This run uses the ASAP7 PDK with modified .lib files. The gates' delay, capacitance and power values were changed, so the results differ from those of the original ASAP7. The other PDK files (.lef, .gds, wire RC) are unchanged.

## config.mk

```make
export PLATFORM = asap7
export DESIGN_NAME = mdu_iterative_flat
export DESIGN_NICKNAME = d
export VERILOG_FILES = /design/src/rtl/mdu_iterative_if.sv /design/src/rtl/mdu_iterative.sv /design/src/flat_wrapper.sv
export SDC_FILE = /design/constraint.sdc
export NUM_CORES = 1
export LEC_CHECK = 0
export ABC_AREA = 0
export BUFFER_PORTS_ARGS = -buffer_cell BUFx4_ASAP7_75t_R
export CAP_MARGIN = 0
export CORE_MARGIN = 1
export CORE_UTILIZATION = 45
export CORNER = TC
export CTS_BUF_LIST = BUFx16f_ASAP7_75t_R
export CTS_CLUSTER_DIAMETER = 40
export CTS_CLUSTER_SIZE = 24
export DETAILED_ROUTE_END_ITERATION = 16
export PLACE_DENSITY_LB_ADDON = 0.2
export SLEW_MARGIN = 20
export SYNTH_ARGS = -nofsm -noshare
export SYNTH_HDL_FRONTEND = slang
export SYNTH_SLANG_ARGS = --single-unit
export TC_NLDM_LIB_FILES = /design/modified/asap7sc7p5t_AO_RVT_TT_nldm_211120.lib /design/modified/asap7sc7p5t_INVBUF_RVT_TT_nldm_220122.lib /design/modified/asap7sc7p5t_OA_RVT_TT_nldm_211120.lib /design/modified/asap7sc7p5t_SIMPLE_RVT_TT_nldm_211120.lib /design/modified/asap7sc7p5t_SEQ_RVT_TT_nldm_220123.lib
```

## constraint.sdc

```tcl
# times in ps, capacitances in fF
create_clock -name CLK -period 2070 [get_ports CLK]
set_input_delay 103.5 -clock CLK [delete_from_list [all_inputs] [get_ports CLK]]
set_output_delay 103.5 -clock CLK [all_outputs]
set_load 1 [all_outputs]
```

## src/rtl/mdu_iterative_if.sv

```systemverilog
// Request/response bundle between the EX stage and the iterative multiply/divide unit.
interface mdu_iterative_if #(parameter int XLEN = 32);
  logic            START;
  logic [2:0]      FUNCT3;
  logic [XLEN-1:0] OPA;
  logic [XLEN-1:0] OPB;
  logic [4:0]      RD_IN;
  logic            KILL;
  logic            BUSY;
  logic            DONE;
  logic [XLEN-1:0] RESULT;
  logic [4:0]      RD_OUT;

  modport master (output START, FUNCT3, OPA, OPB, RD_IN, KILL,
                  input  BUSY, DONE, RESULT, RD_OUT);
  modport slave  (input  START, FUNCT3, OPA, OPB, RD_IN, KILL,
                  output BUSY, DONE, RESULT, RD_OUT);
endinterface

```

## src/rtl/mdu_iterative.sv

```systemverilog
// RV32IM multiply/divide unit: 32-step shift-add multiply and restoring divide on magnitudes.
// Define MDU_FAST_MUL_EN to replace the iterative multiply with a single-cycle product.
module mdu_iterative #(
  parameter int XLEN  = 32,
  parameter int CNT_W = 5
) (
  input  logic           CLK,
  input  logic           RESET,
  mdu_iterative_if.slave bus
);
  typedef enum logic [1:0] {IDLE, CALC, FIN} state_t;

  state_t            state_q, state_d;
  logic [CNT_W-1:0]  cnt_q, cnt_d;
  logic [2:0]        op_q, op_d;
  logic [4:0]        rd_q, rd_d;
  logic              neg_q, neg_d;
  logic [XLEN-1:0]   opd_q, opd_d;       // multiplicand or divisor magnitude
  logic [2*XLEN-1:0] acc_q, acc_d;       // {hi, lo}: product, or {remainder, dividend/quotient}
  logic [XLEN-1:0]   result_q, result_d;
  logic [4:0]        rd_out_q, rd_out_d;
  logic              done_q, done_d;

  logic              signed_a, signed_b, sign_a, sign_b;
  logic [XLEN-1:0]   mag_a, mag_b;
  logic              div_ovf;
  logic [XLEN:0]     mul_sum;
  logic [XLEN:0]     div_shift;
  logic [XLEN+1:0]   div_trial;
  logic [2*XLEN-1:0] mul_step, div_step, acc_neg;
  logic [XLEN-1:0]   div_sel, fin_val;
`ifdef MDU_FAST_MUL_EN
  logic [2*XLEN-1:0] fast_a, fast_b, fast_prod;
`endif

  always_comb begin
    signed_a = (bus.FUNCT3 == 3'b001) || (bus.FUNCT3 == 3'b010) ||
               (bus.FUNCT3 == 3'b100) || (bus.FUNCT3 == 3'b110);
    signed_b = (bus.FUNCT3 == 3'b001) || (bus.FUNCT3 == 3'b100) || (bus.FUNCT3 == 3'b110);
    sign_a   = signed_a & bus.OPA[XLEN-1];
    sign_b   = signed_b & bus.OPB[XLEN-1];
    mag_a    = sign_a ? -bus.OPA : bus.OPA;
    mag_b    = sign_b ? -bus.OPB : bus.OPB;
    div_ovf  = !bus.FUNCT3[0] && (bus.OPA == {1'b1, {(XLEN-1){1'b0}}}) && (bus.OPB == '1);
`ifdef MDU_FAST_MUL_EN
    fast_a    = {{XLEN{sign_a}}, bus.OPA};
    fast_b    = {{XLEN{signed_b & bus.OPB[XLEN-1]}}, bus.OPB};
    fast_prod = fast_a * fast_b;
`endif
  end

  always_comb begin
    mul_sum   = {1'b0, acc_q[2*XLEN-1:XLEN]} + (acc_q[0] ? {1'b0, opd_q} : '0);
    mul_step  = {mul_sum, acc_q[XLEN-1:1]};
    div_shift = {acc_q[2*XLEN-1:XLEN], acc_q[XLEN-1]};
    div_trial = {1'b0, div_shift} - {2'b00, opd_q};
    div_step  = div_trial[XLEN+1] ? {div_shift[XLEN-1:0], acc_q[XLEN-2:0], 1'b0}
                                  : {div_trial[XLEN-1:0], acc_q[XLEN-2:0], 1'b1};
    acc_neg   = -acc_q;
    div_sel   = op_q[1] ? acc_q[2*XLEN-1:XLEN] : acc_q[XLEN-1:0];
    if (op_q[2])
      fin_val = neg_q ? -div_sel : div_sel;
    else if (op_q[1:0] == 2'b00)
      fin_val = neg_q ? acc_neg[XLEN-1:0] : acc_q[XLEN-1:0];
    else
      fin_val = neg_q ? acc_neg[2*XLEN-1:XLEN] : acc_q[2*XLEN-1:XLEN];
  end

  always_comb begin
    state_d  = state_q;
    cnt_d    = cnt_q;
    op_d     = op_q;
    rd_d     = rd_q;
    neg_d    = neg_q;
    opd_d    = opd_q;
    acc_d    = acc_q;
    result_d = result_q;
    rd_out_d = rd_out_q;
    done_d   = 1'b0;
    case (state_q)
      IDLE: begin
        if (bus.START && !bus.KILL) begin
          op_d  = bus.FUNCT3;
          rd_d  = bus.RD_IN;
          cnt_d = '0;
          if (bus.FUNCT3[2]) begin
            opd_d = mag_b;
            if (bus.OPB == '0) begin
              acc_d   = {bus.OPA, {XLEN{1'b1}}};
              neg_d   = 1'b0;
              state_d = FIN;
            end else if (div_ovf) begin
              acc_d   = {{XLEN{1'b0}}, 1'b1, {(XLEN-1){1'b0}}};
              neg_d   = 1'b0;
              state_d = FIN;
            end else begin
              acc_d   = {{XLEN{1'b0}}, mag_a};
              neg_d   = bus.FUNCT3[1] ? sign_a : (sign_a ^ sign_b);
              state_d = CALC;
            end
          end else begin
`ifdef MDU_FAST_MUL_EN
            acc_d   = fast_prod;
            neg_d   = 1'b0;
            state_d = FIN;
`else
            opd_d   = mag_a;
            acc_d   = {{XLEN{1'b0}}, mag_b};
            neg_d   = sign_a ^ sign_b;
            state_d = CALC;
`endif
          end
        end
      end
      CALC: begin
        if (bus.KILL) begin
          state_d = IDLE;
          cnt_d   = '0;
        end else begin
          acc_d = op_q[2] ? div_step : mul_step;
          cnt_d = cnt_q + 1'b1;
          if (cnt_q == CNT_W'(XLEN-1))
            state_d = FIN;
        end
      end
      FIN: begin
        state_d = IDLE;
        if (!bus.KILL) begin
          result_d = fin_val;
          rd_out_d = rd_q;
          done_d   = 1'b1;
        end
      end
      default: state_d = IDLE;
    endcase
  end

  always_ff @(posedge CLK) begin
    if (RESET) begin
      state_q  <= IDLE;
      cnt_q    <= '0;
      op_q     <= '0;
      rd_q     <= '0;
      neg_q    <= 1'b0;
      opd_q    <= '0;
      acc_q    <= '0;
      result_q <= '0;
      rd_out_q <= '0;
      done_q   <= 1'b0;
    end else begin
      state_q  <= state_d;
      cnt_q    <= cnt_d;
      op_q     <= op_d;
      rd_q     <= rd_d;
      neg_q    <= neg_d;
      opd_q    <= opd_d;
      acc_q    <= acc_d;
      result_q <= result_d;
      rd_out_q <= rd_out_d;
      done_q   <= done_d;
    end
  end

  assign bus.BUSY   = (state_q != IDLE);
  assign bus.DONE   = done_q;
  assign bus.RESULT = result_q;
  assign bus.RD_OUT = rd_out_q;
endmodule

```

## src/flat_wrapper.sv

```systemverilog
// flat-port wrapper written by rule: the top's interface ports become plain ports
module mdu_iterative_flat 
#(
  parameter int XLEN  = 32,
  parameter int CNT_W = 5
)
  (CLK, RESET, bus_START, bus_FUNCT3, bus_OPA, bus_OPB, bus_RD_IN, bus_KILL, bus_BUSY, bus_DONE, bus_RESULT, bus_RD_OUT);
  mdu_iterative_if #(.XLEN(XLEN)) bus_i ();
  input  logic CLK;
  input  logic RESET;
  input wire logic [$bits(bus_i.START)-1:0] bus_START;
  input wire logic [$bits(bus_i.FUNCT3)-1:0] bus_FUNCT3;
  input wire logic [$bits(bus_i.OPA)-1:0] bus_OPA;
  input wire logic [$bits(bus_i.OPB)-1:0] bus_OPB;
  input wire logic [$bits(bus_i.RD_IN)-1:0] bus_RD_IN;
  input wire logic [$bits(bus_i.KILL)-1:0] bus_KILL;
  output wire logic [$bits(bus_i.BUSY)-1:0] bus_BUSY;
  output wire logic [$bits(bus_i.DONE)-1:0] bus_DONE;
  output wire logic [$bits(bus_i.RESULT)-1:0] bus_RESULT;
  output wire logic [$bits(bus_i.RD_OUT)-1:0] bus_RD_OUT;
  assign bus_i.START = bus_START;
  assign bus_i.FUNCT3 = bus_FUNCT3;
  assign bus_i.OPA = bus_OPA;
  assign bus_i.OPB = bus_OPB;
  assign bus_i.RD_IN = bus_RD_IN;
  assign bus_i.KILL = bus_KILL;
  assign bus_BUSY = bus_i.BUSY;
  assign bus_DONE = bus_i.DONE;
  assign bus_RESULT = bus_i.RESULT;
  assign bus_RD_OUT = bus_i.RD_OUT;
  mdu_iterative #(.XLEN(XLEN), .CNT_W(CNT_W)) u_core (.CLK(CLK), .RESET(RESET), .bus(bus_i));
endmodule
```

## asap7_excerpts/config.mk

```make
# From asap7/config.mk (excerpt)
# The design's config.mk overrides what is set with ?=.
export DONT_USE_CELLS          = *x1p*_ASAP7* *xp*_ASAP7*
export DONT_USE_CELLS          += SDF* ICG*
export IO_PLACER_H             ?= M4
export IO_PLACER_V             ?= M5
export PLACE_DENSITY ?= 0.60
export MIN_ROUTING_LAYER       ?= M2
export MIN_CLK_ROUTING_LAYER   ?= M4
export MAX_ROUTING_LAYER       ?= M7
```

## asap7_excerpts/tech.lef

```lef
# From asap7/lef/asap7_tech_1x_201209.lef (excerpt)
LAYER M2
  TYPE ROUTING ;
  DIRECTION HORIZONTAL ;
  WIDTH 0.018 ;
  PITCH 0.045 0.036 ;
END M2
LAYER M3
  TYPE ROUTING ;
  DIRECTION VERTICAL ;
  PITCH 0.036 ;
  WIDTH 0.018 ;
END M3
LAYER M4
  TYPE ROUTING ;
  DIRECTION HORIZONTAL ;
  PITCH 0.048 ;
  WIDTH 0.024 ;
END M4
LAYER M5
  TYPE ROUTING ;
  DIRECTION VERTICAL ;
  PITCH 0.048 ;
  WIDTH 0.024 ;
END M5
LAYER M6
  TYPE ROUTING ;
  DIRECTION HORIZONTAL ;
  PITCH 0.064 ;
  WIDTH 0.032 ;
END M6
LAYER M7
  TYPE ROUTING ;
  DIRECTION VERTICAL ;
  PITCH 0.064 ;
  WIDTH 0.032 ;
  TYPE ROUTING ;
  DIRECTION VERTICAL ;
END M7
# From asap7/lef/asap7sc7p5t_28_R_1x_220121a.lef (excerpt)
SITE asap7sc7p5t
  CLASS CORE ;
  SIZE 0.054 BY 0.270 ;
END asap7sc7p5t
```

## asap7_excerpts/setRC.tcl

```tcl
# From asap7/setRC.tcl (excerpt)
# Resistance in kohm and capacitance in fF, per um of wire. Final timing uses extracted values instead.
set_layer_rc -layer M2 -resistance 4.62311E-02 -capacitance 1.84542E-01
set_layer_rc -layer M3 -resistance 3.63251E-02 -capacitance 1.53955E-01
set_layer_rc -layer M4 -resistance 2.03083E-02 -capacitance 1.89434E-01
set_layer_rc -layer M5 -resistance 1.93005E-02 -capacitance 1.71593E-01
set_layer_rc -layer M6 -resistance 1.18619E-02 -capacitance 1.76146E-01
set_layer_rc -layer M7 -resistance 1.25311E-02 -capacitance 1.47030E-01
set_wire_rc -signal -resistance 3.23151E-02 -capacitance 1.73323E-01
set_wire_rc -clock -resistance 5.13971E-02 -capacitance 1.44549E-01
```

## asap7_excerpts/modified/cells.lib

```liberty
/* modified .lib (not the original values) */
/* Excerpt of the modified library that the flow read. It holds, for a selection of cell families,
   the type with the most instances after synthesis of the first run. It also covers part of the
   worst setup path after layout of the first run. Delay tables are given for some arcs of that
   path, cut to the rows and columns near its slews and loads. Where several tables fit an arc's
   edges, the slowest sets its delay; tables that set no delay on this path are left out. Further
   tables are examples, with their first few index points only. All files have the units and
   conditions of the first. Everything else is left out. */
/* /design/modified/asap7sc7p5t_AO_RVT_TT_nldm_211120.lib (modified) */
library (asap7sc7p5t_AO_RVT_TT_nldm_211120) {
  delay_model : table_lookup;
  capacitive_load_unit (1,ff);
  leakage_power_unit : "1pW";
  time_unit : "1ps";
  voltage_unit : "1V";
  nom_voltage : 0.7;
  lu_table_template (delay_template_7x7_x1) {
    variable_1 : input_net_transition;
    variable_2 : total_output_net_capacitance;
  }
  power_lut_template (power_template_7x7_x1) {
    variable_1 : input_transition_time;
    variable_2 : total_output_net_capacitance;
  }
  cell (AO211x2_ASAP7_75t_R) {
    area : 0.23328;
    pin (Y) {
      direction : output;
      function : "(A1 * A2) + (B) + (C)";
      timing () {
        related_pin : "A2";
        timing_sense : positive_unate;
        timing_type : combinational;
        cell_fall (delay_template_7x7_x1) {
          index_1 ("5, 10, 20");
          index_2 ("1.44, 2.88, 5.76");
          values ( \
            "41.9087, 47.9645, 57.9766", \
            "44.1723, 50.2388, 60.2598", \
            "48.002, 54.0589, 64.0897" \
          );
        }
      }
    }
    pin (A1) {
      direction : input;
      capacitance : 0.796094;
      rise_capacitance : 0.782958;
      fall_capacitance : 0.796094;
    }
    pin (A2) {
      direction : input;
      capacitance : 0.750103;
      rise_capacitance : 0.743418;
      fall_capacitance : 0.750103;
    }
    pin (B) {
      direction : input;
      capacitance : 0.721718;
      rise_capacitance : 0.709664;
      fall_capacitance : 0.721718;
    }
    pin (C) {
      direction : input;
      capacitance : 0.756685;
      rise_capacitance : 0.756685;
      fall_capacitance : 0.75508;
    }
  }
  cell (AO21x1_ASAP7_75t_R) {
    area : 0.08748;
    leakage_power () {
      value : 63.0932;
    }
    pin (Y) {
      direction : output;
      function : "(A1 * A2) + (B)";
      timing () {
        related_pin : "A2";
        timing_sense : positive_unate;
        timing_type : combinational;
        cell_fall (delay_template_7x7_x1) {
          index_1 ("10, 20, 40, 80");
          index_2 ("0.72, 1.44, 2.88");
          values ( \
            "35.5616, 40.8468, 49.8173", \
            "40.8426, 46.1132, 55.2438", \
            "49.4832, 54.9801, 64.4285", \
            "61.4855, 67.1675, 76.7428" \
          );
        }
      }
      internal_power () {
        related_pin : "B";
        when : "(!A1 * !A2)";
        rise_power (power_template_7x7_x1) {
          index_1 ("5, 10");
          index_2 ("0.72, 1.44");
          values ( \
            "0.178897, 0.186073", \
            "0.171534, 0.178304" \
          );
        }
      }
    }
    pin (A1) {
      direction : input;
      capacitance : 0.489302;
      rise_capacitance : 0.489302;
      fall_capacitance : 0.481782;
    }
    pin (A2) {
      direction : input;
      capacitance : 0.501618;
      rise_capacitance : 0.501618;
      fall_capacitance : 0.501257;
    }
    pin (B) {
      direction : input;
      capacitance : 0.502249;
      rise_capacitance : 0.496769;
      fall_capacitance : 0.502249;
    }
  }
  cell (AO221x1_ASAP7_75t_R) {
    area : 0.1458;
    pin (Y) {
      direction : output;
      function : "(A1 * A2) + (B1 * B2) + (C)";
      timing () {
        related_pin : "B1";
        timing_sense : positive_unate;
        timing_type : combinational;
        when : "(A1 * !A2 * B2 * !C)";
        cell_fall (delay_template_7x7_x1) {
          index_1 ("10, 20, 40, 80");
          index_2 ("0.72, 1.44, 2.88");
          values ( \
            "49.2431, 55.5107, 65.8858", \
            "53.9059, 60.1666, 70.5408", \
            "64.0399, 70.3978, 80.6817", \
            "77.944, 84.4034, 95.2721" \
          );
        }
      }
    }
    pin (A1) {
      direction : input;
      capacitance : 0.415281;
      rise_capacitance : 0.40913;
      fall_capacitance : 0.415281;
    }
    pin (A2) {
      direction : input;
      capacitance : 0.385093;
      rise_capacitance : 0.383145;
      fall_capacitance : 0.385093;
    }
    pin (B1) {
      direction : input;
      capacitance : 0.455696;
      rise_capacitance : 0.455528;
      fall_capacitance : 0.455696;
    }
    pin (B2) {
      direction : input;
      capacitance : 0.42676;
      rise_capacitance : 0.42676;
      fall_capacitance : 0.421876;
    }
    pin (C) {
      direction : input;
      capacitance : 0.423859;
      rise_capacitance : 0.418222;
      fall_capacitance : 0.423859;
    }
  }
  cell (AO32x1_ASAP7_75t_R) {
    area : 0.11664;
    pin (Y) {
      direction : output;
      function : "(A1 * A2 * A3) + (B1 * B2)";
      timing () {
        related_pin : "A3";
        timing_sense : positive_unate;
        timing_type : combinational;
        when : "(A1 * A2 * B1 * !B2)";
        cell_fall (delay_template_7x7_x1) {
          index_1 ("20, 40, 80");
          index_2 ("2.88, 5.76");
          values ( \
            "75.4582, 93.1416", \
            "84.4893, 102.196", \
            "99.7325, 117.659" \
          );
        }
      }
    }
    pin (A1) {
      direction : input;
      capacitance : 0.442111;
      rise_capacitance : 0.43869;
      fall_capacitance : 0.442111;
    }
    pin (A2) {
      direction : input;
      capacitance : 0.366847;
      rise_capacitance : 0.366847;
      fall_capacitance : 0.3636;
    }
    pin (A3) {
      direction : input;
      capacitance : 0.409488;
      rise_capacitance : 0.409488;
      fall_capacitance : 0.405725;
    }
    pin (B1) {
      direction : input;
      capacitance : 0.389885;
      rise_capacitance : 0.389885;
      fall_capacitance : 0.389873;
    }
    pin (B2) {
      direction : input;
      capacitance : 0.352997;
      rise_capacitance : 0.352997;
      fall_capacitance : 0.348017;
    }
  }
}
/* /design/modified/asap7sc7p5t_INVBUF_RVT_TT_nldm_220122.lib (modified) */
library (asap7sc7p5t_INVBUF_RVT_TT_nldm_211120) {
  lu_table_template (delay_template_7x7_x1) {
    variable_1 : input_net_transition;
    variable_2 : total_output_net_capacitance;
  }
  cell (BUFx2_ASAP7_75t_R) {
    area : 0.0729;
    leakage_power () {
      value : 90.0412;
    }
    pin (Y) {
      direction : output;
      function : "A";
    }
    pin (A) {
      direction : input;
      capacitance : 0.454137;
      rise_capacitance : 0.454137;
      fall_capacitance : 0.454095;
    }
  }
  cell (BUFx3_ASAP7_75t_R) {
    area : 0.08748;
    pin (Y) {
      direction : output;
      function : "A";
      timing () {
        related_pin : "A";
        timing_sense : positive_unate;
        timing_type : combinational;
        cell_fall (delay_template_7x7_x1) {
          index_1 ("160, 320");
          index_2 ("11.52, 23.04, 46.08");
          values ( \
            "108.347, 130.515, 173.598", \
            "138.576, 161.137, 203.949" \
          );
        }
      }
    }
    pin (A) {
      direction : input;
      capacitance : 0.535152;
      rise_capacitance : 0.535152;
      fall_capacitance : 0.535131;
    }
  }
  cell (INVx1_ASAP7_75t_R) {
    area : 0.04374;
    leakage_power () {
      value : 31.2069;
    }
    pin (Y) {
      direction : output;
      function : "!A";
      timing () {
        related_pin : "A";
        timing_sense : negative_unate;
        timing_type : combinational;
        cell_rise (delay_template_7x7_x1) {
          index_1 ("5, 10, 20");
          index_2 ("0.72, 1.44, 2.88");
          values ( \
            "7.45972, 10.6286, 16.8215", \
            "9.39531, 12.5452, 18.6979", \
            "12.5207, 16.4901, 22.8578" \
          );
        }
      }
    }
    pin (A) {
      direction : input;
      capacitance : 0.52074;
      rise_capacitance : 0.52074;
      fall_capacitance : 0.520503;
    }
  }
}
/* /design/modified/asap7sc7p5t_OA_RVT_TT_nldm_211120.lib (modified) */
library (asap7sc7p5t_OA_RVT_TT_nldm_211120) {
  lu_table_template (delay_template_7x7_x1) {
    variable_1 : input_net_transition;
    variable_2 : total_output_net_capacitance;
  }
  cell (OA21x2_ASAP7_75t_R) {
    area : 0.10206;
    leakage_power () {
      value : 71.1288;
    }
    pin (Y) {
      direction : output;
      function : "(A1 * B) + (A2 * B)";
      timing () {
        related_pin : "A1";
        timing_sense : positive_unate;
        timing_type : combinational;
        cell_rise (delay_template_7x7_x1) {
          index_1 ("40, 80, 160");
          index_2 ("1.44, 2.88");
          values ( \
            "45.2458, 50.5706", \
            "56.2922, 61.7602", \
            "71.2981, 77.0488" \
          );
        }
      }
    }
    pin (A1) {
      direction : input;
      capacitance : 0.610152;
      rise_capacitance : 0.601859;
      fall_capacitance : 0.610152;
    }
    pin (A2) {
      direction : input;
      capacitance : 0.64338;
      rise_capacitance : 0.642316;
      fall_capacitance : 0.64338;
    }
    pin (B) {
      direction : input;
      capacitance : 0.629919;
      rise_capacitance : 0.629919;
      fall_capacitance : 0.621622;
    }
  }
}
/* /design/modified/asap7sc7p5t_SIMPLE_RVT_TT_nldm_211120.lib (modified) */
library (asap7sc7p5t_SIMPLE_RVT_TT_nldm_211120) {
  lu_table_template (delay_template_7x7_x1) {
    variable_1 : input_net_transition;
    variable_2 : total_output_net_capacitance;
  }
  power_lut_template (power_template_7x7_x1) {
    variable_1 : input_transition_time;
    variable_2 : total_output_net_capacitance;
  }
  cell (AND2x2_ASAP7_75t_R) {
    area : 0.08748;
    leakage_power () {
      value : 53.923;
    }
    pin (Y) {
      direction : output;
      function : "(A * B)";
      timing () {
        related_pin : "A";
        timing_sense : positive_unate;
        timing_type : combinational;
        cell_rise (delay_template_7x7_x1) {
          index_1 ("5, 10, 20");
          index_2 ("1.44, 2.88, 5.76");
          values ( \
            "20.014, 23.7046, 30.1166", \
            "21.2616, 24.941, 31.3777", \
            "23.6393, 27.3124, 33.7327" \
          );
        }
      }
    }
    pin (A) {
      direction : input;
      capacitance : 0.468826;
      rise_capacitance : 0.468826;
      fall_capacitance : 0.456;
    }
    pin (B) {
      direction : input;
      capacitance : 0.510532;
      rise_capacitance : 0.510244;
      fall_capacitance : 0.510532;
    }
  }
  cell (MAJx2_ASAP7_75t_R) {
    area : 0.13122;
    leakage_power () {
      value : 98.3205;
    }
    pin (Y) {
      direction : output;
      function : "(A * B) + (A * C) + (B * C)";
      timing () {
        related_pin : "A";
        timing_sense : positive_unate;
        timing_type : combinational;
        cell_rise (delay_template_7x7_x1) {
          index_1 ("5, 10");
          index_2 ("1.44, 2.88");
          values ( \
            "25.0775, 29.5274", \
            "26.7845, 31.2256" \
          );
        }
      }
    }
    pin (A) {
      direction : input;
      capacitance : 0.525904;
      rise_capacitance : 0.525584;
      fall_capacitance : 0.525904;
    }
    pin (B) {
      direction : input;
      capacitance : 0.992385;
      rise_capacitance : 0.984518;
      fall_capacitance : 0.992385;
    }
    pin (C) {
      direction : input;
      capacitance : 0.843929;
      rise_capacitance : 0.843929;
      fall_capacitance : 0.843197;
    }
  }
  cell (NAND2x1_ASAP7_75t_R) {
    area : 0.08748;
    leakage_power () {
      value : 37.4066;
    }
    pin (Y) {
      direction : output;
      function : "(!A) + (!B)";
      timing () {
        related_pin : "A";
        timing_sense : negative_unate;
        timing_type : combinational;
        cell_rise (delay_template_7x7_x1) {
          index_1 ("5, 10");
          index_2 ("0.72, 1.44");
          values ( \
            "16.6034, 21.3461", \
            "19.348, 24.2464" \
          );
        }
      }
    }
    pin (A) {
      direction : input;
      capacitance : 1.0991;
      rise_capacitance : 1.0991;
      fall_capacitance : 1.05891;
    }
    pin (B) {
      direction : input;
      capacitance : 1.09927;
      rise_capacitance : 1.09762;
      fall_capacitance : 1.09927;
    }
  }
  cell (NOR2x1_ASAP7_75t_R) {
    area : 0.08748;
    leakage_power () {
      value : 29.5426;
    }
    pin (Y) {
      direction : output;
      function : "(!A * !B)";
      timing () {
        related_pin : "A";
        timing_sense : negative_unate;
        timing_type : combinational;
        cell_rise (delay_template_7x7_x1) {
          index_1 ("5, 10, 20");
          index_2 ("0.72, 1.44, 2.88");
          values ( \
            "9.68598, 12.614, 18.3823", \
            "11.2552, 14.2064, 20.0046", \
            "13.7466, 17.0305, 22.8599" \
          );
        }
      }
    }
    pin (A) {
      direction : input;
      capacitance : 0.881197;
      rise_capacitance : 0.848094;
      fall_capacitance : 0.881197;
    }
    pin (B) {
      direction : input;
      capacitance : 0.895118;
      rise_capacitance : 0.895118;
      fall_capacitance : 0.892945;
    }
  }
  cell (OR3x1_ASAP7_75t_R) {
    area : 0.08748;
    leakage_power () {
      value : 56.3083;
    }
    pin (Y) {
      direction : output;
      function : "(A) + (B) + (C)";
      timing () {
        related_pin : "A";
        timing_sense : positive_unate;
        timing_type : combinational;
        cell_rise (delay_template_7x7_x1) {
          index_1 ("5, 10");
          index_2 ("0.72, 1.44");
          values ( \
            "14.6352, 18.0015", \
            "16.4784, 19.8384" \
          );
        }
      }
    }
    pin (A) {
      direction : input;
      capacitance : 0.721641;
      rise_capacitance : 0.721641;
      fall_capacitance : 0.719083;
    }
    pin (B) {
      direction : input;
      capacitance : 0.674736;
      rise_capacitance : 0.660926;
      fall_capacitance : 0.674736;
    }
    pin (C) {
      direction : input;
      capacitance : 0.675085;
      rise_capacitance : 0.659987;
      fall_capacitance : 0.675085;
    }
  }
  cell (XNOR2x2_ASAP7_75t_R) {
    area : 0.16038;
    leakage_power () {
      value : 141.922;
    }
    pin (Y) {
      direction : output;
      function : "(A * B) + (!A * !B)";
      timing () {
        related_pin : "A";
        timing_sense : positive_unate;
        timing_type : combinational;
        when : "B";
        cell_rise (delay_template_7x7_x1) {
          index_1 ("5, 10");
          index_2 ("1.44, 2.88");
          values ( \
            "26.5895, 31.0768", \
            "27.9914, 32.4782" \
          );
        }
      }
      internal_power () {
        related_pin : "B";
        when : "!A";
        rise_power (power_template_7x7_x1) {
          index_1 ("5, 10");
          index_2 ("1.44, 2.88, 5.76");
          values ( \
            "0.724743, 0.736343, 0.747742", \
            "0.718883, 0.730003, 0.740984" \
          );
        }
      }
    }
    pin (A) {
      direction : input;
      capacitance : 1.03101;
      rise_capacitance : 1.0265;
      fall_capacitance : 1.03101;
    }
    pin (B) {
      direction : input;
      capacitance : 0.996769;
      rise_capacitance : 0.996769;
      fall_capacitance : 0.885916;
    }
  }
}
/* /design/modified/asap7sc7p5t_SEQ_RVT_TT_nldm_220123.lib (modified) */
library (asap7sc7p5t_SEQ_RVT_TT_nldm_220123) {
  lu_table_template (delay_template_7x7) {
    variable_1 : input_net_transition;
    variable_2 : total_output_net_capacitance;
  }
  power_lut_template (passive_power_template_7x1) {
    variable_1 : input_transition_time;
  }
  cell (DFFHQNx1_ASAP7_75t_R) {
    area : 0.2916;
    leakage_power () {
      value : 165.411;
    }
    pin (QN) {
      direction : output;
      function : "IQN";
    }
    pin (CLK) {
      direction : input;
      capacitance : 0.417768;
      rise_capacitance : 0.417531;
      fall_capacitance : 0.417768;
      internal_power () {
        when : "(!D * !QN)";
        fall_power (passive_power_template_7x1) {
          index_1 ("5, 10");
          values ( \
            "0.573837, 0.570405" \
          );
        }
      }
    }
    pin (D) {
      direction : input;
      capacitance : 0.491763;
      rise_capacitance : 0.491763;
      fall_capacitance : 0.489021;
    }
    ff (IQN,IQNN) {
      clocked_on : "CLK";
      next_state : "!D";
    }
  }
  cell (DFFHQNx3_ASAP7_75t_R) {
    area : 0.32076;
    pin (QN) {
      direction : output;
      function : "IQN";
      timing () {
        related_pin : "CLK";
        timing_sense : non_unate;
        timing_type : rising_edge;
        cell_fall (delay_template_7x7) {
          index_1 ("10, 20, 40, 80");
          index_2 ("23.04, 46.08, 92.16");
          values ( \
            "151.385, 191.458, 263.483", \
            "155.973, 196.048, 268.075", \
            "163.825, 203.903, 275.93", \
            "174.658, 214.676, 286.739" \
          );
        }
      }
    }
    pin (CLK) {
      direction : input;
      capacitance : 0.418231;
      rise_capacitance : 0.418231;
      fall_capacitance : 0.417993;
    }
    pin (D) {
      direction : input;
      capacitance : 0.491638;
      rise_capacitance : 0.491638;
      fall_capacitance : 0.489257;
    }
    ff (IQN,IQNN) {
      clocked_on : "CLK";
      next_state : "!D";
    }
  }
}
```

The following results are with the modified .lib, not the original.
Word-level counts from Yosys, hierarchy flattened
Index checks and enable logic that the tools add are counted.
Widths: inputs -> output; s select.

word-level totals
  memories kept = 0
  bits of input ports = 76
  word-level logic and storage cells = 88
  register bits = 150
  memory bits (read-only) = 0
  bits in writable memories = 0
  bits in latches = 0
  output and inout bits = 39

operators by class
  eq/ne operators = 12
  multipliers = 0
  reduce and logical (&&, ||, !) cells = 21
  $lt $le $gt $ge = 0
  bitwise operators = 5
  $add $sub $neg = 7
  divide/modulo/power cells = 0
  shift-type cells = 0
  muxes and demuxes = 33

operator list
  cell                  number
  $mux 64               6
  $mux 32               11
  $pmux 64 s2           1
  $neg 32->32           3
  $eq 32x32->1 const B  2
  $neg 64->64           1
  $sub 33x32->34        1
  $add 32x33->33        1
  $logic_not 32->1      1
  $mux 2                6
  $mux 5                2
  $pmux 5 s2            1
  $reduce_and 2->1      4
  $eq 3x3->1 const B    2
  $add 5x1->5 const B   1
  $eq 5x5->1 const B    1
  $logic_or 1x1->1      5
  $mux 1                5
  $logic_not 2->1       2
  $pmux 2 s2            1
  $reduce_bool 2->1     2
  $eq 3x1->1 const B    1
  $eq 3x2->1 const B    1
  $logic_and 1x1->1     3
  other kinds (11)      14

Depth between registers and ports, before layout
Gate-level depths: netlist of the first run.

  depth after elaboration = 11
  gate-level depth with buffers = 19
  depth with buffers taken out = 12

Worst setup path before layout of the first run
No wires, ideal clock.

  path kind = register to register
  start point = register u_core.acc_q[0]
  end point = register u_core.acc_q[51]
  data required time = 2059.9 ps
  cell stages (with the launch flop) = 18
  buffers on the path = 6
  arrival time = 902.8 ps
  clock period less this slack = 912.9 ps
  slack = 1157.1 ps
  setup time = 10.1 ps
  path through = DFFHQNx1 BUFx3 BUFx3 BUFx12f BUFx4f BUFx4f BUFx2 OR2x2 FAx1 AO21x1 AO32x1 OAI21x1 AO211x2 AND3x1 OA21x2 XNOR2x2 AO32x1 OA31x2

on the way
  word-level cells in the longest chain between the ends = 5

RTL lines
  what                      RTL line              RTL
  start: declaration        mdu_iterative.sv:19   logic [2*XLEN-1:0] acc_q, acc_d;
  start signal: assignment  mdu_iterative.sv:146  acc_q <= '0;
  start signal: assignment  mdu_iterative.sv:157  acc_q <= acc_d;
  $mux 32                   mdu_iterative.sv:53   mul_sum = {1'b0, acc_q[2*XLEN-1:XLEN]} + (acc_q[0] ? {1'b0, opd_q} : '0);
  $add 32x33->33            mdu_iterative.sv:53
  $mux 64                   mdu_iterative.sv:120  acc_d = op_q[2] ? div_step : mul_step;
  $mux 64                   mdu_iterative.sv:116  if (bus.KILL) begin
  $pmux 64 s2               mdu_iterative.sv:80   case (state_q)

No other way between the ends. The select of a mux whose other input is x is not followed.
A chain may end at the register's enable or synchronous reset.

Final worst setup path of the first run
  start point = register u_core.acc_q[0]
  end point = register u_core.acc_q[59]

The elaborated chain is that of the path after synthesis.

Cells and area after synthesis of the first run, for the excerpt's cell types
cells by type
  cell type                      number  total area (um2)
  AO21x1                         293     25.632
  BUFx2                          237     17.277
  AND2x2                         218     19.071
  XNOR2x2                        207     33.199
  OA21x2                         182     18.575
  DFFHQNx1                       150     43.740
  NAND2x1                        141     12.335
  INVx1                          135     5.905
  NOR2x1                         124     10.848
  OR3x1                          114     9.973
  AO32x1                         60      6.998
  AO221x1                        33      4.811
  MAJx2                          31      4.068
  BUFx3                          22      1.925
  AO211x2                        6       1.400
  types not in the excerpt (37)  718     85.118
  total                          2671    300.873

Cell delays on the worst setup path of the routed design of the first run
With extracted wires. A load is pins plus wire; the timer also models wire resistance, so a delay can differ from the table's value at that load.

start of the path
  path kind = register to register
  clock arrival at the launching flip-flop = 107.8 ps

arcs
  cell type  timing arc  transitions  input wire delay (ps)  slew at the input (ps)  fanout  output load (fF)  cell delay (ps)  arrival at the output (ps)
  DFFHQNx3   CLK->QN     rise->fall   0.0                    23.6                    52      50.15             198.8            306.6
  BUFx3      A->Y        fall->fall   15.9                   205.9                   42      38.09             161.8            484.3
  AO21x1     A1->Y       fall->fall   11.0                   175.4                   1       0.54              84.9             580.2
  AO32x1     A3->Y       fall->fall   0.1                    22.3                    4       4.05              83.5             663.7
  AO21x1     A2->Y       fall->fall   0.5                    63.7                    3       2.35              68.1             732.4
  AO221x1    B1->Y       fall->fall   0.3                    38.8                    2       1.32              68.7             801.3
  AO21x1     A2->Y       fall->fall   0.1                    28.8                    1       0.59              43.7             845.1
  AO21x1     A2->Y       fall->fall   0.0                    16.1                    1       0.78              39.3             884.4
  AO211x2    A2->Y       fall->fall   0.0                    18.6                    1       1.03              45.7             930.1
  AOI211x1   C->Y        fall->rise   0.1                    18.6                    1       0.70              27.8             958.0
  OA21x2     A1->Y       rise->rise   0.1                    57.9                    1       0.62              47.1             1005.1

end of the path
  arrival time = 1005.2 ps
  data required time = 2159.5 ps
  slack = 1154.3 ps

The following results are with the modified .lib, not the original.
==> results of run 1 <==
[synth_stat cells, drive strengths merged, types with 17 or more instances]
| library cell | number |
|---|---|
| XNOR2 | 210 |
| OAI21 | 49 |
| AO21 | 293 |
| AOI211 | 30 |
| OA211 | 123 |
| DFFHQN | 150 |
| OR3 | 115 |
| AND3 | 121 |
| MAJ | 31 |
| XOR2 | 60 |
| AND2 | 218 |
| AO22 | 17 |
| AND5 | 19 |
| AOI21 | 41 |
| NAND2 | 142 |
| AND4 | 69 |
| AO32 | 60 |
| NOR2 | 124 |
| OR2 | 72 |
| AO221 | 34 |
| OR4 | 26 |
| BUF | 272 |
| INV | 143 |
| OA21 | 182 |
[worst max-delay path: cells and delay by family (launching register included)]
kind / cells / cell delay [ps]
AOI/OAI and AO/OA: 9 / 509
buffers and inverters: 1 / 162
DFF: 1 / 199
[layer usage]
layer | up-vias | GRT usage (%) | wire length (microns)
M1 | 9245 | - | -
M2 | 14300 | 33.5 | 3480
M3 | 2135 | 28.4 | 4510
M4 | 195 | 4.35 | 1170
M5 | 7 | 2.77 | 241
M6 | 2 | 0.0965 | 8
M7 | - | 0.203 | 13
[area by class of cell]
type / instances / area (sq um) / share of cell area [%]
clock inverters: 15 / 4.29 / 1.37
inverters: 143 / 6.42 / 2.06
well taps: 238 / 6.94 / 2.22
flip-flops and latches: 150 / 43.8 / 14.0
repair buffers: 153 / 15.4 / 4.94
multi-input cells: 2106 / 230 / 73.6
clock buffers: 17 / 5.45 / 1.75
[cells by family (layout without fill, tap and decap cells)]
| kind of cell | after synthesis | after routing | synth area share, % |
|---|---|---|---|
| and+or+nand+nor | 938 | 938 | 28.6 |
| AOI/OAI and AO/OA | 865 | 865 | 31.9 |
| DFF | 150 | 150 | 14.5 |
| xor gates and xnor gates | 270 | 270 | 14.4 |
| adders and majority gates | 33 | 33 | 1.49 |
| buffers and inverters | 415 | 328 | 9.11 |
[worst paths after layout]
kind                                end  slack [ps]  cells past startpoint
setup / recovery       u_core.acc_q[59]        1154                     10
hold / removal    u_core.bus.RESULT[11]          52                      2
setup reg to reg       u_core.acc_q[59]        1154                     10
hold reg to reg    u_core.bus.RESULT[5]          91                      1
[power groups by stage]
| stage | sequential (mW) | clock, mW | combinational (mW) |
|---|---|---|---|
| detailed placement | 0.110 | 0 | 0.255 |
| finish | 0.107 | 0.133 | 0.258 |
| floorplan | 0.0979 | 0 | 0.240 |
| CTS | 0.107 | 0.133 | 0.255 |
| global placement | 0.110 | 0 | 0.254 |
| global route | 0.107 | 0.137 | 0.264 |
[stage by stage]
step / cell area (sq um) / util [%] / power [mW] / hold slack, ps
2_1_floorplan: 301 / - / 0.337 / 86.3
3_3_place_gp: 302 / 45.6 / 0.364 / 90.5
3_5_place_dp: 302 / 45.6 / 0.365 / 90.5
4_1_cts: 312 / 47.1 / 0.495 / 43.3
5_1_grt: 312 / 47.1 / 0.508 / 46.5
6_report: 312 / 47.1 / 0.498 / 51.5
[sequential cells by signal, indices dropped and copies added, names as in the netlist]
| name | count |
|---|---|
| u_core.bus.DONE | 1 |
| u_core.acc_q | 64 |
| u_core.bus.RESULT | 32 |
| u_core.rd_q | 5 |
| u_core.neg_q | 1 |
| u_core.opd_q | 32 |
| u_core.state_q | 2 |
| u_core.bus.RD_OUT | 5 |
| u_core.op_q | 3 |
| u_core.cnt_q | 5 |
[layout by cell type, fill, tap and decap left out, types with 31 or more instances in the layout]
master      n
OR2x2      72
AO32x1     60
OA211x2   123
OA21x2    182
AND4x1     69
AOI21x1    41
AO221x1    33
OAI21x1    49
MAJx2      31
OR3x1     114
XNOR2x2   207
BUFx3      35
XOR2x2     60
DFFHQNx1  146
AND3x1    121
AO21x1    293
NAND2x1   141
NOR2x1    124
BUFx4     114
INVx1     133
AND2x2    218
==> impl_results.md, run 1 <==
* Syn-to-layout area delta at 3.73%
* Clk slew on worst S/H paths at approximately 24 ps
* CP startpoint: u_core.acc_q[0]
* Die H at between 20 and 30 microns
* Maximum fanout along the worst path at 52
* Fillcell total at between 3000 and 4000
* Largest net degree at the start of global routing at 82
* Fin Setup TNS at 0 ps
* Die width at about 28 microns
* Max-Cap Viols at 0
* RSZ-0062 raised after global routing: no
* Synth cell types at 52
* Root buf cell: BUFx16f
* Non-Filler Instances at about 2800
* Worst setup margin at 1154 ps
* Vias per Instance at approximately 9.2
* Post-Place Setup Slack at 1177 ps
* Num CTS Buffers at 17
* Sw power at ~0.16 mW
* Min Tclk post-route at slightly above 900 ps
* First-pass GRT wire length at around 13000 microns
* Core area at between 600 and 700 sq um
* Sequential share of the synthesized area at 14.5%
* Die area at 776 sq um
* Boundary Pins at around 120
* CTS sink cnt at 150
* Cells after Synth at between 2000 and 3000
* Ranking of synthesized cells by area: DFFHQNx1, XNOR2x2, AO21x1
* Seq pwr share at 21.5%
* Port buffer count at 114
* Max-slew headroom at a little over a fifth
* Drt drc at 0
* Leading area contributor after synthesis: DFFHQNx1
* Combinational share of power at between 50% and 60%
* Total grt overflow at 0
* Leak at 156 nW
* Seq cells post-synth at 150
* Crit-path slowest cell: DFFHQNx3
* Top cell type's share of synthesized area at approximately 15%
* Synth warn at 1
* Vias at around 26000
* Final hold violation count at 0
* Setup violations, final at 0
* Syn Nets at 2749
* Starting Density at 45.4%
* Inst Count DP at ~2800
* CP Data Required Time at ~2200 ps
* Clk pwr share at a little over a quarter
* WS Path Type: reg -> reg
* HP Start: RESET
* Crit path top cell by count: AO21x1
* Drt pass-1 iters at 6
* CTS tree: built
* Post-Synthesis Cell Area at approximately 300 sq um
* Post-layout nets at 2649
* Net Sw Frac at 32.6%
* Asr flop ratio synth at 0%
* Number of diodes at 0
* Vias in the first global route at between 20000 and 25000
* Layout cell share with drive strength beyond 1 at between 40% and 50%
* CP startpoint kind: register
* Syn_area_per_cell at around 0.11 sq um
* Final Max Tran Viols at 0
* Critical path arrival at slightly above 1000 ps
* Dpl hpwl at about 7300 microns
* Max Buffers Root-to-Sink at 2
* Hold bufs inserted after CTS at 0
* Slowest Stage Delay on Critical Path at ~200 ps
* Worst-skew pair later-pin latency at between 100 and 150 ps
* Pint at approximately 0.34 mW
* Final critical-path share of the clock period at 44.2%
* Post-cts sizing count at 0
* Clock skew at roughly 11 ps
* Row cnt at 95
* Max VDD drop at between 600 and 700 uV
* Worst slew pin tran at between 200 and 300 ps
* Final ANT Viol Nets at 0
* PwrDens at ~1600 nW/um^2
* DR WL/cell at about 3.3 microns
* RePlAce Congestion at approximately 0.64
* Post-CTS Setup Bufs at 0
* Status: complete, no violations
* Crit-path cells: BUFx3, AO21x1, AO32x1, AO21x1, AO221x1, AO21x1, AO21x1, AO211x2, AOI211x1, OA21x2
* Iter 0 DRT Violations at 825
* Critical Path End Type: register
* Drt total wl at about 9400 microns
* H-tree levels at 4
* Hold WC Path Type: in -> reg
* Fmax at between 1000 and 1500 MHz
* Top_reg_cell synth: DFFHQNx1
* Global-route usage over all layers at 14.2%
* R2r startpoint: u_core.acc_q[0]
Note: power is estimated with default switching activity, not from simulation.
==> run 2, diff against run 1 <==
Clock period 2070 ps to 805 ps, I/O delays scaled along.
The following results are with the modified .lib, not the original.
==> run 2 against run 1 <==
The run now ends with setup timing unresolved; non-clock buffer count is 69 higher; cell area is 2.0% higher; die area stayed put; clock power grew to 2.7 times the previous value; count of clock-buffer cells in the layout is 1 higher; worst setup slack worse by 1200 ps; register-to-register slack worse by 1200 ps; via count is 3.4% higher; maximum frequency is 14% higher; worst hold slack worse by 37 ps; largest cell class unchanged.
==> impl_results.md, run 2 (synthesis gave the netlist of run 1 again) <==
* DR top layer: M7
* Starting Density at 45.4%
* Commonest non-fill, non-tap cells in the layout: AO21x1, AND2x2, XNOR2x2
* Status: finished with violations
* RSZ-0062 raised after global routing: no
* RePlAce Congestion at about 0.65
* Boundary Pins at 115
* Fillcell total at between 3000 and 4000
* Port buffer count at roughly 110
* Hold WC Path Type: in -> reg
* Syn-to-layout area delta at 5.84%
* WS Path Type: reg -> reg
* Post-layout nets at 2718
* CTS tree: built
* Clk slew on worst S/H paths at about 24 ps
* Fmax at between 1000 and 1500 MHz
* Post-CTS Setup Bufs at 0
* First-pass GRT wire length at 13900 microns
* Failing checks: setup timing
* Vias at approximately 27000
* Core area at between 600 and 700 sq um
* Number of diodes at 0
* Iter 0 DRT Violations at between 600 and 700
* H-tree levels at 4
* Max VDD drop at 2030 uV
* Clock skew at 8.75 ps
* Drt pass-1 iters at 6
* Vias in the first global route at 22600
* Dpl hpwl at 7780 microns
* Max FFs per register at 64
* Drt drc at 0
* Commonest non-fill, non-tap cell in the layout: AO21x1
* Die area at 776 sq um
* M2 Wirelength at between 3000 and 4000 microns
* Final ANT Viol Nets at 0
* Critical path arrival at between 800 and 900 ps
* Post-layout util at between 40% and 50%
* Vias per Instance at roughly 9
* Fin Setup TNS at -1.69 ps
* Die H at between 20 and 30 microns
* CTS sink cnt at 150
* Max-slew headroom at around 17%
* Largest net degree at the start of global routing at a little under 50
* Worst setup margin at -1.69 ps
* Total grt overflow at 0
* Drt total wl at 9870 microns
* Row cnt at 95
* Final hold slack at around 14 ps
* Maximum fanout along the worst path at 24
* Worst-skew pair later-pin latency at roughly 110 ps
* Max-Cap Viols at 0
* Worst slew pin tran at between 200 and 300 ps
* WL M3 at about 4800 microns
* Critical Path End Type: register
* Root buf cell: BUFx16f
* Leak at 163 nW
* Die width at between 20 and 30 microns
* Num CTS Buffers at 17
* Max Buffers Root-to-Sink at 2
* Final critical-path share of the clock period at 100%
* Min Tclk post-route at slightly above 800 ps
* PwrDens at ~4100 nW/um^2
* Post-cts sizing count at 0
* Inst Count DP at roughly 2900
* Setup violations, final at 1
* Non-Filler Instances at around 2900
* Top reg by flops: u_core.acc_q
* Layout cell share with drive strength beyond 1 at 45.1%
* Routed M4 length at between 1000 and 1500 microns
* DR WL/cell at 3.42 microns
* Global-route usage over all layers at 14.9%
* Final Max Tran Viols at 0
* CP startpoint kind: register
* CP Data Required Time at 890 ps
* Final hold violation count at 0
## run 2: cell count changes in the layout (fill, tap and decap cells not counted), sizes merged
cell / before / now
BUF: 170 / 240
INV: 148 / 145
CKINVDC: 10 / 12
## run 2: metal layers
layer	track usage, %	up-vias
M6	0.00804	4
M1	-	9384
M4	4.69	220
M2	34.4	14700
M5	2.92	8
M7	0.246	-
M3	30.2	2415
## run 2: worst paths after layout
path,from,slack [ps],cells past startpoint,endpoint
hold reg to reg,u_core.bus.RESULT[8],90,1,u_core.bus.RESULT[8]
setup reg to reg,u_core.acc_q[58],-2,10,u_core.acc_q[33]
setup / recovery,u_core.acc_q[58],-2,10,u_core.acc_q[33]
hold / removal,bus_OPA[18],14,3,u_core.acc_q[50]
## run 2: through the flow
step	worst slack [ps]	total power [mW]	cell area (sq um)
2_1_floorplan	-7.41	0.870	302
3_3_place_gp	56.1	0.948	308
3_5_place_dp	50.4	0.950	308
4_1_cts	38.2	1.30	318
5_1_grt	0.634	1.33	318
6_report	-1.69	1.31	318
## run 2: repair_timing
| item | 4_1_cts | 5_1_grt |
|---|---|---|
| setup endpoints to repair | 0 | 0 |
| hold buffers | 7 | 0 |
| hold endpoints to repair | 7 | 0 |
## run 2: final cells by class
class | count | area [sq um] | area share [%]
multi-input combinational | 2106 | 230 | 72.1
sequential | 150 | 43.8 | 13.8
timing repair buffer | 222 | 21.4 | 6.72
tap | 238 | 6.94 | 2.18
inverter | 143 | 6.42 | 2.01
clock buffer | 18 | 5.77 | 1.81
clock inverter | 14 | 4.37 | 1.37
## run 2: report_power, final
group	total (mW)	internal (mW)	switching, mW
logic	0.693	0.415	0.278
clock network	0.354	0.228	0.126
registers	0.261	0.236	0.0247
## run 2: critical path: stages, from the launching register on
cell,delay [ps]
DFFHQNx1,111
INVx2,28
AO22x1,61
AO32x1,72
AO221x2,85
AO211x2,62
OR3x2,82
NAND2x2,110
AO21x1,62
AO21x1,37
AO32x1,44
==> run 3, diff against run 2 <==
Settings changed: PLACE_DENSITY set to 0.66, PLACE_DENSITY_LB_ADDON 0.2 to not set.
The following results are with the modified .lib, not the original.
==> run 3 against run 2 <==
The flow now finishes without violations; critical path type unchanged; critical path depth is 1 higher; cell count is 0.14% lower; combinational power is 2% lower; worst setup slack better by 49 ps; register-to-register slack better by 49 ps; power is 3.1% lower; sequential cell count stayed put; sequential share of layout area is 0.063 points higher.
==> impl_results.md, run 3 (synthesis gave the netlist of run 1 again) <==
* Max VDD drop at ~1900 uV
* Vias at 26300
* RePlAce Congestion at between 0.6 and 0.7
* Root buf cell: BUFx16f
* Fmax at between 1000 and 1500 MHz
* Commonest non-fill, non-tap cells in the layout: AO21x1, AND2x2, XNOR2x2
* PwrDens at between 3000 and 4000 nW/um^2
* Vias per Instance at just over 9
* Gr busiest metal: M2
* Worst slew pin tran at ~250 ps
* Worst-skew pair later-pin latency at ~120 ps
* GRT M2 Usage at 32.6%
* Fin Setup TNS at 0 ps
* Min Tclk post-route at between 700 and 800 ps
* Post-layout util at 47.9%
* R2r worst-path depth at 11
* Boundary Pins at around 120
* Largest net degree at the start of global routing at 94
* Num CTS Buffers at 17
* Number of diodes at 0
* Max Buffers Root-to-Sink at 2
* Post-DP Area at approximately 300 sq um
* Die H at between 20 and 30 microns
* Crit-path slowest cell: DFFHQNx3
* Max FFs per register at 64
* CTS sink cnt at 150
* DR WL/cell at approximately 3.2 microns
* Post-Place Setup Slack at between 70 and 80 ps
* Post-layout nets at between 2000 and 3000
* Crit path top cell by count: OA21x2
* Final ANT Viol Nets at 0
* Iter 0 DRT Violations at 708
* Global-route usage over all layers at between 10% and 20%
* WL M3 at about 4500 microns
* Maximum fanout along the worst path at 31
* First-pass GRT wire length at approximately 13000 microns
* Crit-path cells: BUFx6f, OA21x2, OR4x1, OA21x2, OAI21x1, AO32x1, NOR2x1, OA21x2, XNOR2x2, AO211x2, AO32x1
* M2 Wirelength at between 3000 and 4000 microns
* Drt pass-1 iters at 4
* Top reg by flops: u_core.acc_q
* Core area at around 660 sq um
* Port buffer count at roughly 110
* Starting Density at 45.4%
* Hold Path Stages at 3
* CP Data Required Time at between 800 and 900 ps
* Total grt overflow at 0
* M3 usage at approximately 29%
* Critical Path End Type: register
* Hold WC Path Type: in -> reg
* H-tree levels at 4
* Critical path arrival at ~840 ps
* Max-Cap Viols at 0
* Drt drc at 0
* Max-slew headroom at 20.8%
* Finished Cell Area at approximately 320 sq um
* Dpl hpwl at 7310 microns
* Setup violations, final at 0
* Die width at roughly 28 microns
* Clock skew at between 10 and 15 ps
* Leak at approximately 160 nW
* RSZ-0062 raised after global routing: no
* Commonest non-fill, non-tap cell in the layout: AO21x1
* Status: complete, no violations
* CP startpoint kind: register
* M4 Resource Use GR at 4.37%
* Final Max Tran Viols at 0
* Final critical-path share of the clock period at a little over nine tenths
* Row cnt at 95
* Post-CTS Setup Bufs at 0
* Drt total wl at about 9300 microns
* Routed M4 length at about 1300 microns
* Slowest Stage Delay on Critical Path at around 140 ps
* Worst setup margin at about 47 ps
* WS Path Type: reg -> reg
* Final hold violation count at 0
* Layout cell share with drive strength beyond 1 at around 45%
* Clk slew on worst S/H paths at about 22 ps
* Syn-to-layout area delta at 5.36%
* CTS tree: built
* Die area at approximately 780 sq um
* Vias in the first global route at ~22000
-- run 3: changes by cell type in the layout (fill, tap and decap cells not counted), moves of 2 or more --
cell,delta
INVx5,+2
INVx3,+2
CKINVDCx10,-4
BUFx3,-7
CKINVDCx8,-2
CKINVDCx5p33,+2
CKINVDCx11,-2
-- run 3: layout make-up --
| type | count | area (sq um) |
|---|---|---|
| Fill cell | 3468 | 345 |
| Sequential cell | 150 | 43.8 |
| Clock inverter | 15 | 3.08 |
| Multi-Input combinational cell | 2106 | 230 |
| Clock buffer | 17 | 5.45 |
| Tap cell | 238 | 6.94 |
| Timing Repair Buffer | 218 | 21.6 |
| Inverter | 143 | 6.42 |
-- run 3: worst paths after layout --
kind                                           start              endpoint  slack, ps
worst max-delay path                 u_core.acc_q[0]      u_core.acc_q[54]         47
worst min-delay path                     bus_OPA[18]      u_core.acc_q[50]          8
worst max register to register       u_core.acc_q[0]      u_core.acc_q[54]         47
worst min register to register  u_core.bus.RESULT[5]  u_core.bus.RESULT[5]         92
-- run 3: stage by stage --
step                      power, mW  instances  hold slack (ps)
after floorplan               0.870       2671             54.9
after global placement        0.938       2846             89.7
after detailed placement      0.942       2846             91.5
after CTS                      1.26       2885             2.01
after global routing           1.29       2887             5.04
final                          1.27       2887             8.27
-- run 3: power breakdown --
part,switching [mW],internal (mW),leakage [nW]
combinational,0.266,0.416,131
clock,0.115,0.207,7.09
sequential,0.0267,0.236,24.2
-- run 3: what timing repair did --
| action | in CTS | in global routing |
|---|---|---|
| endpoints found under the hold margin | 7 | 0 |
| hold buffers | 7 | 0 |
| gates resized for setup | 0 | 0 |
-- run 3: critical path, delay by kind of cell (launching register included) --
family,cells,cell delay [ps]
buffers and inverters,1,86
flip-flops,1,139
AND/OR/NAND/NOR,2,82
XOR/XNOR,1,36
AO/OA/AOI/OAI,7,375
-- run 3: routing by layer --
layer  vias to the layer above  share of wire [%]
M1                        9375                  -
M2                       14400                 35
M3                        2296                 49
M4                         212                 14
M5                           0                2.9
M6                           0                  0
M7                           -                  0
